File: config.mk
export PLATFORM = ihp-sg13g2
export DESIGN_NAME = psum_row_drain
export DESIGN_NICKNAME = d
export VERILOG_FILES = /design/src/rtl/psum_row_drain.sv
export SDC_FILE = /design/constraint.sdc
export NUM_CORES = 1
export LEC_CHECK = 0
export BUFFER_PORTS_ARGS = -buffer_cell sg13g2_buf_2
export CAP_MARGIN = 40
export CORE_MARGIN = 18
export CORE_UTILIZATION = 30
export DETAILED_ROUTE_END_ITERATION = 7
export GPL_TIMING_DRIVEN = 0
export SLEW_MARGIN = 20
export SYNTH_ARGS = -nofsm -noshare
export SYNTH_HDL_FRONTEND = slang
export SYNTH_SLANG_ARGS = --single-unit
File: constraint.sdc
create_clock -name clk -period 3.4 [get_ports clk]
set_input_delay 0.51 -clock clk [delete_from_list [all_inputs] [get_ports clk]]
set_output_delay 0.51 -clock clk [all_outputs]
set_load 0.005 [all_outputs]
File: src/rtl/psum_row_drain.sv
// -----------------------------------------------------------------------------
// psum_row_drain
//   Buffers whole core psum rows in a row FIFO and drains them as LPB-lane beats.
//   Optional macro PSUM_RELU_EN applies ReLU to every lane on the drain path.
//   Revision: 1.0
// -----------------------------------------------------------------------------
`default_nettype none

module psum_row_drain #(
   parameter int COL     = 8,
   parameter int BW_PSUM = 20,
   parameter int DEPTH   = 4,
   parameter int LPB     = 2
) (
   input  logic                        clk,
   input  logic                        reset,
   input  logic [COL*BW_PSUM-1:0]      in_row,
   input  logic                        in_valid,
   output logic                        in_ready,
   output logic [LPB*BW_PSUM-1:0]      out_data,
   output logic                        out_valid,
   input  logic                        out_ready,
   output logic                        out_last,
   output logic [$clog2(DEPTH):0]      row_count,
   output logic                        overflow
);

   localparam int c_nbeats = COL / LPB;
   localparam int c_beat_w = LPB * BW_PSUM;
   localparam int c_row_w  = COL * BW_PSUM;
   localparam int c_pw     = $clog2(DEPTH);
   localparam int c_cw     = c_pw + 1;
   localparam int c_kw     = (c_nbeats > 1) ? $clog2(c_nbeats) : 1;
   localparam logic [c_cw-1:0] c_full      = c_cw'(DEPTH);
   localparam logic [c_cw-1:0] c_one       = c_cw'(1);
   localparam logic [c_kw-1:0] c_last_beat = c_kw'(c_nbeats - 1);

   typedef enum logic [0:0] {
      S_IDLE  = 1'b0,
      S_DRAIN = 1'b1
   } state_t;

   state_t              r_state;
   state_t              w_state_nxt;
   logic [c_row_w-1:0]  r_mem [DEPTH];
   logic [c_pw-1:0]     r_wr_ptr;
   logic [c_pw-1:0]     r_rd_ptr;
   logic [c_cw-1:0]     r_count;
   logic [c_kw-1:0]     r_beat;
   logic                r_overflow;

   logic                w_push;
   logic                w_pop;
   logic                w_xfer;
   logic [c_row_w-1:0]  w_head;
   logic [c_beat_w-1:0] w_beats [c_nbeats];
   logic [c_beat_w-1:0] w_beat;
   logic [c_beat_w-1:0] w_data;

   assign in_ready  = (r_count != c_full);
   assign out_valid = (r_state == S_DRAIN);
   assign out_last  = out_valid && (r_beat == c_last_beat);
   assign row_count = r_count;
   assign overflow  = r_overflow;

   assign w_push = in_valid && in_ready;
   assign w_xfer = out_valid && out_ready;
   assign w_pop  = w_xfer && out_last;

   // Storage is deliberately not reset; validity is tracked by r_count alone.
   always_ff @(posedge clk) begin
      if (w_push) begin
         r_mem[r_wr_ptr] <= in_row;
      end
   end

   always_ff @(posedge clk or negedge reset) begin
      if (!reset) begin
         r_state    <= S_IDLE;
         r_wr_ptr   <= '0;
         r_rd_ptr   <= '0;
         r_count    <= '0;
         r_beat     <= '0;
         r_overflow <= 1'b0;
      end else begin
         r_state <= w_state_nxt;
         if (w_push) begin
            r_wr_ptr <= r_wr_ptr + c_pw'(1);
         end
         if (in_valid && !in_ready) begin
            r_overflow <= 1'b1;
         end
         if (w_xfer) begin
            if (out_last) begin
               r_beat   <= '0;
               r_rd_ptr <= r_rd_ptr + c_pw'(1);
            end else begin
               r_beat <= r_beat + c_kw'(1);
            end
         end
         case ({w_push, w_pop})
            2'b10:   r_count <= r_count + c_one;
            2'b01:   r_count <= r_count - c_one;
            default: r_count <= r_count;
         endcase
      end
   end

   always_comb begin
      w_state_nxt = r_state;
      case (r_state)
         S_IDLE: begin
            if (w_push) begin
               w_state_nxt = S_DRAIN;
            end
         end
         S_DRAIN: begin
            if (w_pop && (r_count == c_one) && !w_push) begin
               w_state_nxt = S_IDLE;
            end
         end
         default: w_state_nxt = S_IDLE;
      endcase
   end

   assign w_head = r_mem[r_rd_ptr];

   generate
      for (genvar b = 0; b < c_nbeats; b++) begin : g_beat
         assign w_beats[b] = w_head[b*c_beat_w +: c_beat_w];
      end
   endgenerate

   assign w_beat = w_beats[r_beat];

`ifdef PSUM_RELU_EN
   generate
      for (genvar l = 0; l < LPB; l++) begin : g_relu
         assign w_data[l*BW_PSUM +: BW_PSUM] =
            w_beat[l*BW_PSUM + BW_PSUM - 1] ? '0 : w_beat[l*BW_PSUM +: BW_PSUM];
      end
   endgenerate
`else
   assign w_data = w_beat;
`endif

   // Forced to zero while idle so the bus never shows stale FIFO contents.
   assign out_data = out_valid ? w_data : '0;

endmodule

`default_nettype wire

==> impl_results.rst, run 1 <==
.. list-table::
   :header-rows: 1

   * - Metric
     - Value
   * - Outcome
     - finished, violations left
   * - Failing checks
     - fanout limit
   * - Largest fanout on the critical path
     - 8
   * - Path category of the worst min-delay check
     - flip-flop to flip-flop
   * - Maximum number of pins on one net before global-route repair
     - 17
   * - Top cell type's share of synthesized area
     - 0.576
   * - Average cell area after synthesis
     - 25.1 µm²
   * - Busiest layer in global routing
     - Metal2
   * - Detailed-route DRC error count
     - 0
   * - Sequential area share after synthesis
     - 0.576
   * - Number of vias in the routed layout
     - 19,619
   * - Tap Cells
     - 0
   * - Share of the cycle needed by the critical path after routing
     - 0.896
   * - Post-synthesis instance total
     - 2,202
   * - Number of levels in the clock H-tree
     - 4
   * - Register bit total from synthesis
     - 651
   * - Arrival time reported for the critical path endpoint
     - 2.54 ns
   * - Critical Path RT
     - 2.89 ns
   * - Most repeated cell in the gate-level netlist after synthesis
     - sg13g2_dfrbpq_1
   * - Post-DP HPWL
     - 107 mm
   * - Longest Clk Path Bufs
     - 3
   * - Reg clk slew, reported paths
     - 0.03 ns
   * - Initial detailed-routing violation count
     - 1,132
   * - Post-synthesis cell area
     - 55,400 µm²
   * - First-pass GRT wire length
     - 190 mm
   * - Leading post-synthesis cells by cell area
     - sg13g2_dfrbpq_1, sg13g2_mux2_1, sg13g2_mux4_1
   * - Number of rows created at floorplan
     - 113
   * - Cell type with the largest total area after synthesis
     - sg13g2_dfrbpq_1
   * - R2r startpoint
     - row_count[1]$_DFFE_PN0P_
   * - Clock tree from TritonCTS
     - done
   * - Max Freq
     - 328 MHz
   * - Share of post-route cells with drive strength above 1
     - 0.138
   * - Metal4 track utilization from global routing
     - 0.00143
   * - Aggregate routed wire length
     - 136 mm
   * - Core region area
     - 183,000 µm²
   * - Metal2 Use GR
     - 0.195
   * - Top-Level Pins
     - 211
   * - Total leakage power
     - 7690 nW
   * - Power per Cell Area
     - 521 nW/µm²
   * - Minimum clock period after layout
     - 3.05 ns
   * - Final-layout setup total negative slack
     - 0 ns
   * - Largest voltage drop on the vdd net
     - 0.00735 V
   * - Synthesis warning total
     - 1
   * - Growth of design area from synthesis to finish
     - 23.0%
   * - Number of nets with antenna violations after detailed routing
     - 0
   * - Final GP Congestion
     - 0.488
   * - Number of library cell types mapped by synthesis
     - 28
   * - Critical path launch point type
     - flip-flop
   * - Count of buffers inserted at the top-level ports
     - 208
   * - Most instantiated cells after synthesis
     - sg13g2_dfrbpq_1, sg13g2_mux2_1, sg13g2_nand3_1
   * - Cell with the largest stage delay on the worst path
     - sg13g2_o21ai_1
   * - Number of max-fanout violations in the final report
     - 1
   * - Quantity of hold-fixing buffers added after cts
     - 0
   * - Die Outline Area
     - 217,000 µm²
   * - Commonest register cell after synthesis
     - sg13g2_dfrbpq_1
   * - Clock latency of the later-clocked register in the worst-skew pair
     - 0.36 ns
   * - DR WL/cell
     - 41.2 µm
   * - Initial core utilization
     - 0.302
   * - Critical path's top delay family
     - buffers and inverters
   * - Vias per inst
     - 5.93
   * - Vias in the first global route
     - 21,293
   * - Measured slew at the worst slew-check pin
     - 0.538 ns
   * - Element type at the critical path end
     - output port
   * - Antenna violations before repair
     - 4
   * - Internal reg-to-reg setup slack
     - 1.52 ns
   * - Beginning of the worst hold path
     - overflow$_DFFE_PN0P_
   * - Relative slew slack
     - 0.785
   * - Worst clock skew on the final layout
     - 0.0154 ns
   * - Slowest Stage Delay on Critical Path
     - 0.38 ns
   * - Number of buffers added by the clock tree synthesis step
     - 99
   * - TritonCTS sink count
     - 651
   * - Bufs and invs on worst path
     - 6
   * - GRT Residual Overflow
     - 0
   * - RSZ-0062 raised after global routing
     - no
   * - Critical path type
     - flip-flop to output port
   * - Cells along the critical path
     - buf_2, buf_4, buf_1, buf_2, buf_1, nand2_1, nand3_1, nand4_1, o21ai_1, buf_2
   * - Overall fraction of global-route tracks in use
     - 0.0807
   * - Clock root buffer
     - sg13g2_buf_16
   * - PnR Total Power
     - 35.5 mW
   * - Iteration count of the initial detailed-routing pass
     - 6
   * - Finish-stage setup viols
     - 0
   * - Final nets
     - 3,459
   * - Vertical die dimension
     - 466 µm
   * - Max-Cap Viols
     - 0
   * - Startpoint of the worst setup timing path
     - r_rd_ptr[1]$_DFFE_PN0P_
   * - Width of the die
     - 466 µm
   * - Hold violation count in the final report
     - 0
   * - N_diodes
     - 0
   * - Global-route track usage on Metal3
     - 0.132
   * - Final number of max-transition violations
     - 0
   * - CP dominant cell by count
     - sg13g2_buf_2
[cell type report]
type / instances / area [µm²]
inverter: 7 / 38.1
timing repair buffer: 353 / 2940
multi-input combinational: 1366 / 20400
clock buffer: 114 / 5170
buffer: 177 / 3000
tie: 640 / 4640
sequential: 651 / 31900
fill: 11117 / 115000
[cells by family after synthesis]
kind of cell,after synthesis,share of synthesized area
multiplexers,720,0.265
AND/OR/NAND/NOR,553,0.0873
XOR/XNOR,7,0.00183
other,1,0.000131
AO/OA/AOI/OAI,86,0.0154
buffers and inverters,184,0.0548
flip-flops,651,0.576
[layer usage]
metal,vias up,routed length (µm)
Metal1,10089,-
Metal3,286,61000
Metal5,-,216
Metal4,10,2690
Metal2,9234,72500
[state kept, by name, summed over array words and instances (netlist names)]
| signal | cells |
|---|---|
| out_valid | 1 |
| overflow | 1 |
| r_beat | 2 |
| r_mem | 640 |
| r_rd_ptr | 2 |
| r_wr_ptr | 2 |
| row_count | 3 |
[cell usage in the layout, fill, tap and decap left out, types with 2 or more instances in the layout]
master / n
sg13g2_a21oi_1: 2
sg13g2_a22oi_1: 40
sg13g2_buf_1: 191
sg13g2_buf_16: 131
sg13g2_buf_2: 258
sg13g2_buf_4: 8
sg13g2_buf_8: 56
sg13g2_dfrbpq_1: 651
sg13g2_inv_1: 7
sg13g2_mux2_1: 640
sg13g2_mux4_1: 80
sg13g2_nand2_1: 162
sg13g2_nand2b_1: 163
sg13g2_nand3_1: 167
sg13g2_nand4_1: 45
sg13g2_nor2_1: 2
sg13g2_nor2b_1: 2
sg13g2_nor3_1: 2
sg13g2_nor3_2: 2
sg13g2_nor4_1: 2
sg13g2_o21ai_1: 44
sg13g2_or2_1: 2
sg13g2_tiehi: 640
sg13g2_xnor2_1: 7
[where the power goes]
| part | total, mW | internal (mW) | switching [mW] |
|---|---|---|---|
| Sequential | 17.0 | 15.7 | 1.26 |
| Clock | 7.32 | 4.86 | 2.45 |
| Combinational | 11.2 | 5.95 | 5.30 |
[per-stage QoR]
stage                      util  area (µm²)  cells  worst slack (ns)  hold slack [ns]
after floorplan               -       60000   2841              1.89            0.267
after global routing      0.372       68100   3308           0.00709            0.240
final                     0.372       68100   3308             0.355            0.305
after CTS                 0.372       68100   3308             0.156            0.263
after detailed placement  0.343       63000   3194             0.598            0.302
after global placement    0.338       61900   3049             0.986            0.278
[repair_timing]
item | 4_1_cts | 5_1_grt
resized for setup | 0 | 0
setup endpoints to repair | 0 | 2
setup buffers | 0 | 0
[worst min-delay path, stage by stage, from the launching register on]
cell	delay (ns)
sg13g2_dfrbpq_1	0.18
sg13g2_inv_1	0.03
sg13g2_o21ai_1	0.05
[worst paths after layout]
path | end | depth (start not counted)
max | out_data[26] | 10
min | overflow$_DFFE_PN0P_ | 2
max reg2reg | r_mem[1][75]$_DFFE_PP_ | 10
min reg2reg | overflow$_DFFE_PN0P_ | 2
max in group asynchronous | r_beat[1]$_DFFE_PN0P_ | 2
min in group asynchronous | r_wr_ptr[0]$_DFFE_PN0P_ | 1
Note: power is estimated with default switching activity, not from simulation.
==> inputs of run 2 (changes only) <==
CORE_ASPECT_RATIO = 0.9   (was not set)
==> run 2 against run 1 <==
  * The run still ends with fanout limit unresolved
  * Non-clock buffer count unchanged
  * Total power hardly changed
  * Sequential share of layout area did not move
  * Largest cell class unchanged
  * Largest power group unchanged
  * Highest routed layer unchanged
==> impl_results.rst, run 2 (synthesis gave the netlist of run 1 again) <==
.. list-table::
   :header-rows: 1

   * - Metric
     - Value
   * - Post-DP HPWL
     - 107 mm (about the same)
   * - Final Worst Setup Slack
     - 0.356 ns (was 0.355 ns)
   * - Slowest Stage Delay on Critical Path
     - 0.39 ns (was 0.38 ns)
   * - Number of vias in the routed layout
     - 19,455 (was 19,619)
   * - Bufs and invs on worst path
     - 6 (unchanged)
   * - Overall fraction of global-route tracks in use
     - 0.0799 (was 0.0807)
   * - Largest voltage drop on the vdd net
     - 0.00631 V (was 0.00735 V)
   * - Minimum clock period after layout
     - 3.04 ns (was 3.05 ns)
   * - First-pass GRT wire length
     - 188 mm (was 190 mm)
   * - Number of nets with antenna violations after detailed routing
     - 0 (unchanged)
   * - Vertical die dimension
     - 444 µm (was 466 µm)
   * - Failing checks
     - fanout limit (unchanged)
   * - Outcome
     - finished, violations left (unchanged)
   * - Cell with the largest stage delay on the worst path
     - sg13g2_nand4_1 (was sg13g2_o21ai_1)
   * - GRT Residual Overflow
     - 0 (unchanged)
   * - Path category of the worst min-delay check
     - flip-flop to flip-flop (unchanged)
   * - Clock latency of the later-clocked register in the worst-skew pair
     - 0.35 ns (was 0.36 ns)
   * - Worst clock skew on the final layout
     - 0.00845 ns (was 0.0154 ns)
   * - Final number of max-transition violations
     - 0 (unchanged)
   * - Clock root buffer
     - sg13g2_buf_16 (unchanged)
   * - Max-Cap Viols
     - 0 (unchanged)
   * - Longest Clk Path Bufs
     - 3 (unchanged)
   * - Biggest register
     - r_mem (unchanged)
   * - Final-layout setup total negative slack
     - 0 ns (unchanged)
   * - Share of the cycle needed by the critical path after routing
     - 0.895 (was 0.896)
   * - Vias per inst
     - 5.88 (was 5.93)
   * - Cells along the critical path
     - buf_2, buf_2, buf_1, buf_2, buf_1, nand2_1, nand3_1, nand4_1, o21ai_1, buf_2 (was buf_2, buf_4, buf_1, buf_2, buf_1, nand2_1, nand3_1, nand4_1, o21ai_1, buf_2)
   * - Largest fanout on the critical path
     - 8 (unchanged)
   * - Detailed-route DRC error count
     - 0 (unchanged)
   * - Clock tree from TritonCTS
     - done (unchanged)
   * - Capturing element of the worst setup path
     - out_data[27] (was out_data[26])
   * - Critical path's top delay family
     - buffers and inverters (unchanged)
   * - Element type at the critical path end
     - output port (unchanged)
   * - Critical Path RT
     - 2.89 ns (about the same)
   * - Startpoint of the worst setup timing path
     - r_rd_ptr[1]$_DFFE_PN0P_ (unchanged)
   * - Die Outline Area
     - 217,000 µm² (about the same)
   * - TritonCTS sink count
     - 651 (unchanged)
   * - Routed length on Metal2
     - 68.6 mm (was 72.5 mm)
   * - Relative slew slack
     - 0.795 (was 0.785)
   * - Initial core utilization
     - 0.302 (about the same)
   * - Tap Cells
     - 0 (unchanged)
   * - End of the worst register-to-register path
     - r_mem[1][120]$_DFFE_PP_ (was r_mem[1][75]$_DFFE_PP_)
   * - Detailed-routed wire length on Metal3
     - 65.2 mm (was 61.0 mm)
   * - Number of levels in the clock H-tree
     - 4 (unchanged)
   * - Most common cell after layout, fill and taps aside
     - sg13g2_dfrbpq_1 (unchanged)
   * - RSZ-0062 raised after global routing
     - no (unchanged)
   * - Arrival time reported for the critical path endpoint
     - 2.53 ns (was 2.54 ns)
   * - Largest register FFs
     - 640 (unchanged)
   * - Final GP Congestion
     - 0.491 (was 0.488)
   * - Most frequent cells in the layout
     - sg13g2_dfrbpq_1, sg13g2_mux2_1, sg13g2_tiehi (unchanged)
   * - Vias in the first global route
     - 21,117 (was 21,293)
   * - DR WL/cell
     - 41.1 µm (was 41.2 µm)
   * - Top-Level Pins
     - 211 (unchanged)
   * - Width of the die
     - 489 µm (was 466 µm)
   * - Number of max-fanout violations in the final report
     - 1 (unchanged)
   * - Worst slack after detailed placement
     - 0.581 ns (was 0.598 ns)
   * - CP dominant cell by count
     - sg13g2_buf_2 (unchanged)
   * - Number of rows created at floorplan
     - 107 (was 113)
   * - Iteration count of the initial detailed-routing pass
     - 5 (was 6)
   * - Core region area
     - 183,000 µm² (about the same)
   * - Initial detailed-routing violation count
     - 1,037 (was 1,132)
   * - Maximum number of pins on one net before global-route repair
     - 17 (unchanged)
   * - Detail Route Metal4 WL
     - 2.00 mm (was 2.69 mm)
   * - Finish-stage setup viols
     - 0 (unchanged)
   * - Cells on worst reg2reg path
     - 10 (unchanged)
   * - Post_cts resized
     - 0 (unchanged)
   * - Share of post-route cells with drive strength above 1
     - 0.138 (unchanged)
   * - Measured slew at the worst slew-check pin
     - 0.513 ns (was 0.538 ns)
   * - Aggregate routed wire length
     - 136 mm (about the same)
   * - Number of fillers in the final layout
     - 11,041 (was 11,117)
   * - Max Freq
     - 329 MHz (was 328 MHz)
   * - Count of buffers inserted at the top-level ports
     - 208 (unchanged)
   * - Final nets
     - 3,459 (unchanged)
   * - Power per Cell Area
     - 521 nW/µm² (about the same)
   * - Instance count on the critical path
     - 10 (unchanged)
   * - Critical path launch point type
     - flip-flop (unchanged)
   * - Critical path type
     - flip-flop to output port (unchanged)
   * - Total leakage power
     - 7690 nW (about the same)
   * - N_diodes
     - 0 (unchanged)
   * - Antenna violations before repair
     - 5 (was 4)
   * - Growth of design area from synthesis to finish
     - 23.0% (unchanged)
   * - Worst hold path depth
     - 2 (unchanged)
   * - Internal reg-to-reg setup slack
     - 1.56 ns (was 1.52 ns)
   * - Hold violation count in the final report
     - 0 (unchanged)
   * - Reg clk slew, reported paths
     - 0.03 ns (about the same)
   * - Number of buffers added by the clock tree synthesis step
     - 99 (unchanged)
   * - R2r startpoint
     - row_count[1]$_DFFE_PN0P_ (unchanged)
-- run 2: how the worst min path moves through the flow --
stage	startpoint	endpoint	slack, ns
finish	overflow$_DFFE_PN0P_	overflow$_DFFE_PN0P_	0.29
detailed placement	overflow$_DFFE_PN0P_	overflow$_DFFE_PN0P_	0.28
floorplan	overflow$_DFFE_PN0P_	overflow$_DFFE_PN0P_	0.27
global route	in_row[154]	r_mem[3][154]$_DFFE_PP_	0.29
CTS	in_row[124]	r_mem[3][124]$_DFFE_PP_	0.28
global placement	overflow$_DFFE_PN0P_	overflow$_DFFE_PN0P_	0.28
-- run 2: power by group --
part / switching, mW / total (mW) / internal, mW
sequential: 1.26 / 16.9 / 15.7
clock: 2.42 / 7.29 / 4.86
combinational: 5.32 / 11.3 / 5.95
total: 9.00 / 35.5 / 26.5
-- run 2: timing repair --
action,in CTS,in global routing
setup buffers,0,0
endpoints found under the setup margin,0,1
hold buffers,0,0
-- run 2: layout make-up --
type                    instances  area (µm²)  area share
flip-flops and latches        651       31900       0.468
multi-input cells            1366       20400       0.300
clock buffers                 114        5170      0.0759
tie cells                     640        4640      0.0682
plain buffers                 177        3000      0.0440
repair buffers                353        2940      0.0431
inverters                       7        38.1    0.000559
-- run 2: tightest hold or removal path: stages, from the launching register on --
cell and delay (ns):
sg13g2_dfrbpq_1 0.18, sg13g2_inv_1 0.04, sg13g2_o21ai_1 0.04
-- run 2: metrics by stage --
step / total power [mW] / instance area, µm² / hold WS [ns] / cells / util
after floorplan: 24.0 / 60000 / 0.267 / 2841 / -
after global placement: 27.6 / 61900 / 0.280 / 3049 / 0.338
after detailed placement: 28.4 / 63000 / 0.284 / 3194 / 0.344
after CTS: 35.7 / 68100 / 0.277 / 3308 / 0.372
after global routing: 37.1 / 68100 / 0.288 / 3308 / 0.372
final: 35.5 / 68100 / 0.289 / 3308 / 0.372
-- run 2: per-layer routing --
metal	vias up	global-route usage	part of all wire
Metal1	10087	-	-
Metal2	9103	0.181	0.50
Metal3	255	0.141	0.48
Metal4	10	0.000475	0.015
Metal5	-	0	0.00051
==> inputs of run 3 (changes only) <==
ABC_AREA = 1   (was not set)
==> run 3 against run 2 <==
  * The flow still finishes with violations (fanout limit)
  * Wire length is 47% higher
  * Count of clock-buffer cells in the layout did not move
  * Register-to-register slack got worse by 0.87 ns
  * Critical path depth rose by 4
  * Largest power group unchanged
==> impl_results.rst, run 3 <==
.. list-table::
   :header-rows: 1

   * - Metric
     - Value
   * - Outcome
     - finished, violations left (unchanged)
   * - Failing checks
     - fanout limit (unchanged)
   * - Synthesis warning total
     - 1 (unchanged)
   * - Path category of the worst min-delay check
     - flip-flop to flip-flop (unchanged)
   * - GRT Residual Overflow
     - 0 (unchanged)
   * - Number of rows created at floorplan
     - 116 (was 107)
   * - Quantity of hold-fixing buffers added after cts
     - 0 (unchanged)
   * - Vias in the first global route
     - 30,856 (was 21,117)
   * - Number of levels in the clock H-tree
     - 4 (unchanged)
   * - Max-Cap Viols
     - 0 (unchanged)
   * - Finish-stage setup viols
     - 0 (unchanged)
   * - Critical path type
     - flip-flop to output port (unchanged)
   * - Die Outline Area
     - 250,000 µm² (was 217,000 µm²)
   * - Clock root buffer
     - sg13g2_buf_16 (unchanged)
   * - Number of max-fanout violations in the final report
     - 1 (unchanged)
   * - Arrival time reported for the critical path endpoint
     - 2.62 ns (was 2.53 ns)
   * - Count of buffers inserted at the top-level ports
     - 210 (was 208)
   * - Element type at the critical path end
     - output port (unchanged)
   * - Share of the cycle needed by the critical path after routing
     - 0.921 (was 0.895)
   * - Leading post-synthesis cells by cell area
     - sg13g2_dfrbpq_1, sg13g2_nand2_1, sg13g2_o21ai_1 (was sg13g2_dfrbpq_1, sg13g2_mux2_1, sg13g2_mux4_1)
   * - Most instantiated cells after synthesis
     - sg13g2_nand2_1, sg13g2_dfrbpq_1, sg13g2_o21ai_1 (was sg13g2_dfrbpq_1, sg13g2_mux2_1, sg13g2_nand3_1)
   * - Growth of design area from synthesis to finish
     - 21.3% (was 23.0%)
   * - Routed length on Metal2
     - 90.9 mm (was 68.6 mm)
   * - Largest voltage drop on the vdd net
     - 0.0173 V (was 0.00631 V)
   * - Number of buffers added by the clock tree synthesis step
     - 99 (unchanged)
   * - Cell with the largest stage delay on the worst path
     - sg13g2_buf_1 (was sg13g2_nand4_1)
   * - Most frequent cells in the layout
     - sg13g2_nand2_1, sg13g2_dfrbpq_1, sg13g2_o21ai_1 (was sg13g2_dfrbpq_1, sg13g2_mux2_1, sg13g2_tiehi)
   * - Overall fraction of global-route tracks in use
     - 0.101 (was 0.0799)
   * - Clock latency of the later-clocked register in the worst-skew pair
     - 0.35 ns (about the same)
   * - Number of library cell types mapped by synthesis
     - 24 (was 28)
   * - Minimum clock period after layout
     - 3.13 ns (was 3.04 ns)
   * - Vertical die dimension
     - 476 µm (was 444 µm)
   * - Post-synthesis instance total
     - 4,302 (was 2,202)
   * - Detail Route Metal4 WL
     - 10.6 mm (was 2.00 mm)
   * - Longest Clk Path Bufs
     - 3 (unchanged)
   * - Relative slew slack
     - 0.783 (was 0.795)
   * - Worst slack after detailed placement
     - 0.607 ns (was 0.581 ns)
   * - Largest register FFs
     - 640 (unchanged)
   * - Hold violation count in the final report
     - 0 (unchanged)
   * - Most common cell after layout, fill and taps aside
     - sg13g2_nand2_1 (was sg13g2_dfrbpq_1)
   * - Commonest register cell after synthesis
     - sg13g2_dfrbpq_1 (unchanged)
   * - Measured slew at the worst slew-check pin
     - 0.543 ns (was 0.513 ns)
   * - Cells along the critical path
     - buf_8, buf_1, buf_2, buf_1, buf_2, buf_1, nand2b_1, nand3_1, nand2_1, nand2_1, nand2_1, nor2_1, nor2b_1, buf_2 (was buf_2, buf_2, buf_1, buf_2, buf_1, nand2_1, nand3_1, nand4_1, o21ai_1, buf_2)
   * - Core region area
     - 214,000 µm² (was 183,000 µm²)
   * - Clock tree from TritonCTS
     - done (unchanged)
   * - Max Freq
     - 319 MHz (was 329 MHz)
   * - Largest fanout on the critical path
     - 8 (unchanged)
   * - Initial detailed-routing violation count
     - 2,103 (was 1,037)
   * - Bufs and invs on worst path
     - 7 (was 6)
   * - First-pass GRT wire length
     - 273 mm (was 188 mm)
   * - Antenna violations before repair
     - 0 (was 5)
   * - Critical Path RT
     - 2.89 ns (about the same)
   * - Maximum number of pins on one net before global-route repair
     - 17 (unchanged)
   * - Biggest register
     - r_mem (unchanged)
   * - Final nets
     - 5,683 (was 3,459)
   * - Slowest Stage Delay on Critical Path
     - 0.36 ns (was 0.39 ns)
   * - Core Util, Final
     - 0.365 (was 0.372)
   * - Cell type with the largest total area after synthesis
     - sg13g2_dfrbpq_1 (unchanged)
   * - Reg clk slew, reported paths
     - 0.03 ns (about the same)
   * - DR WL/cell
     - 36.0 µm (was 41.1 µm)
   * - Worst clock skew on the final layout
     - 0.0104 ns (was 0.00845 ns)
   * - Iteration count of the initial detailed-routing pass
     - 5 (unchanged)
   * - Final number of max-transition violations
     - 0 (unchanged)
   * - Number of nets with antenna violations after detailed routing
     - 0 (unchanged)
   * - Aggregate routed wire length
     - 199 mm (was 136 mm)
   * - Initial core utilization
     - 0.301 (was 0.302)
   * - RSZ-0062 raised after global routing
     - no (unchanged)
   * - Post-DP HPWL
     - 157 mm (was 107 mm)
   * - Critical path launch point type
     - flip-flop (unchanged)
   * - Power per Cell Area
     - 489 nW/µm² (was 521 nW/µm²)
   * - Register bit total from synthesis
     - 651 (unchanged)
   * - Most repeated cell in the gate-level netlist after synthesis
     - sg13g2_nand2_1 (was sg13g2_dfrbpq_1)
   * - Sequential area share after synthesis
     - 0.495 (was 0.576)
   * - Vias per inst
     - 5.64 (was 5.88)
   * - TritonCTS sink count
     - 651 (unchanged)
   * - Critical path's top delay family
     - buffers and inverters (unchanged)
   * - Final Worst Setup Slack
     - 0.269 ns (was 0.356 ns)
   * - Post-synthesis cell area
     - 64,400 µm² (was 55,400 µm²)
   * - Top cell type's share of synthesized area
     - 0.495 (was 0.576)
   * - Share of post-route cells with drive strength above 1
     - 0.177 (was 0.138)
   * - Detailed-routed wire length on Metal3
     - 96.4 mm (was 65.2 mm)
   * - Tap Cells
     - 0 (unchanged)
   * - Detailed-route DRC error count
     - 0 (unchanged)
   * - Top-Level Pins
     - 211 (unchanged)
   * - Final GP Congestion
     - 0.481 (was 0.491)
   * - N_diodes
     - 0 (unchanged)
   * - Average cell area after synthesis
     - 15.0 µm² (was 25.1 µm²)
   * - Post-CTS setup repair buffer count
     - 0 (unchanged)
   * - Total leakage power
     - 8930 nW (was 7690 nW)
   * - Worst hold slack after final layout
     - 0.283 ns (was 0.289 ns)
   * - Width of the die
     - 525 µm (was 489 µm)
   * - Number of vias in the routed layout
     - 31,195 (was 19,455)
   * - Final-layout setup total negative slack
     - 0 ns (unchanged)
   * - Post_cts resized
     - 0 (unchanged)
[run 3: area by class of cell]
class / instances / area [µm²]
Tie cell: 640 / 4640
Timing Repair Buffer: 477 / 3910
Multi-Input combinational cell: 2800 / 24000
Buffer: 280 / 5420
Fill cell: 13801 / 136000
Sequential cell: 651 / 31900
Inverter: 570 / 3110
Clock buffer: 114 / 5170
[run 3: metrics by stage]
| step | power (mW) | std cells | instance area (µm²) |
|---|---|---|---|
| 3_5_place_dp | 30.7 | 5418 | 73000 |
| 5_1_grt | 40.0 | 5532 | 78200 |
| 2_1_floorplan | 24.8 | 4941 | 69100 |
| 4_1_cts | 38.1 | 5532 | 78200 |
| 6_report | 38.3 | 5532 | 78200 |
| 3_3_place_gp | 29.5 | 5151 | 71000 |
[run 3: cells by family (layout without fill, tap and decap cells)]
kind of cell / after synthesis / in the layout / synth area share
AND/OR/NAND/NOR: 2108 / 2108 / 0.275
flip-flops: 651 / 651 / 0.495
XOR/XNOR: 6 / 6 / 0.00135
AO/OA/AOI/OAI: 686 / 686 / 0.0966
buffers and inverters: 850 / 1441 / 0.132
other: 1 / 640 / 0.000113
[run 3: worst min-delay path, stage by stage (launching register included)]
cell and delay, ns:
sg13g2_dfrbpq_1 0.18, sg13g2_nand2_2 0.04, sg13g2_o21ai_1 0.03
[run 3: layer usage]
layer,share of wire,GRT usage
Metal4,0.053,0.00505
Metal5,0.0061,0.00182
Metal2,0.46,0.219
Metal3,0.48,0.179
[run 3: path summary, 6_finish.rpt]
path                       cells past startpoint  slack, ns                      from                       end
min in group asynchronous                      1       0.35                     reset  row_count[2]$_DFFE_PN0P_
max reg2reg                                   16       0.69  row_count[0]$_DFFE_PN0P_    r_mem[3][90]$_DFFE_PP_
min reg2reg                                    2       0.28   r_mem[0][118]$_DFFE_PP_   r_mem[0][118]$_DFFE_PP_
min                                            2       0.28   r_mem[0][118]$_DFFE_PP_   r_mem[0][118]$_DFFE_PP_
max                                           14       0.27   r_rd_ptr[0]$_DFFE_PN0P_              out_data[15]
max in group asynchronous                      2       2.68                     reset   r_rd_ptr[0]$_DFFE_PN0P_
[run 3: power by group]
| part | internal (mW) | switching [mW] |
|---|---|---|
| logic | 5.47 | 8.93 |
| clock network | 4.86 | 2.53 |
| registers | 15.2 | 1.28 |
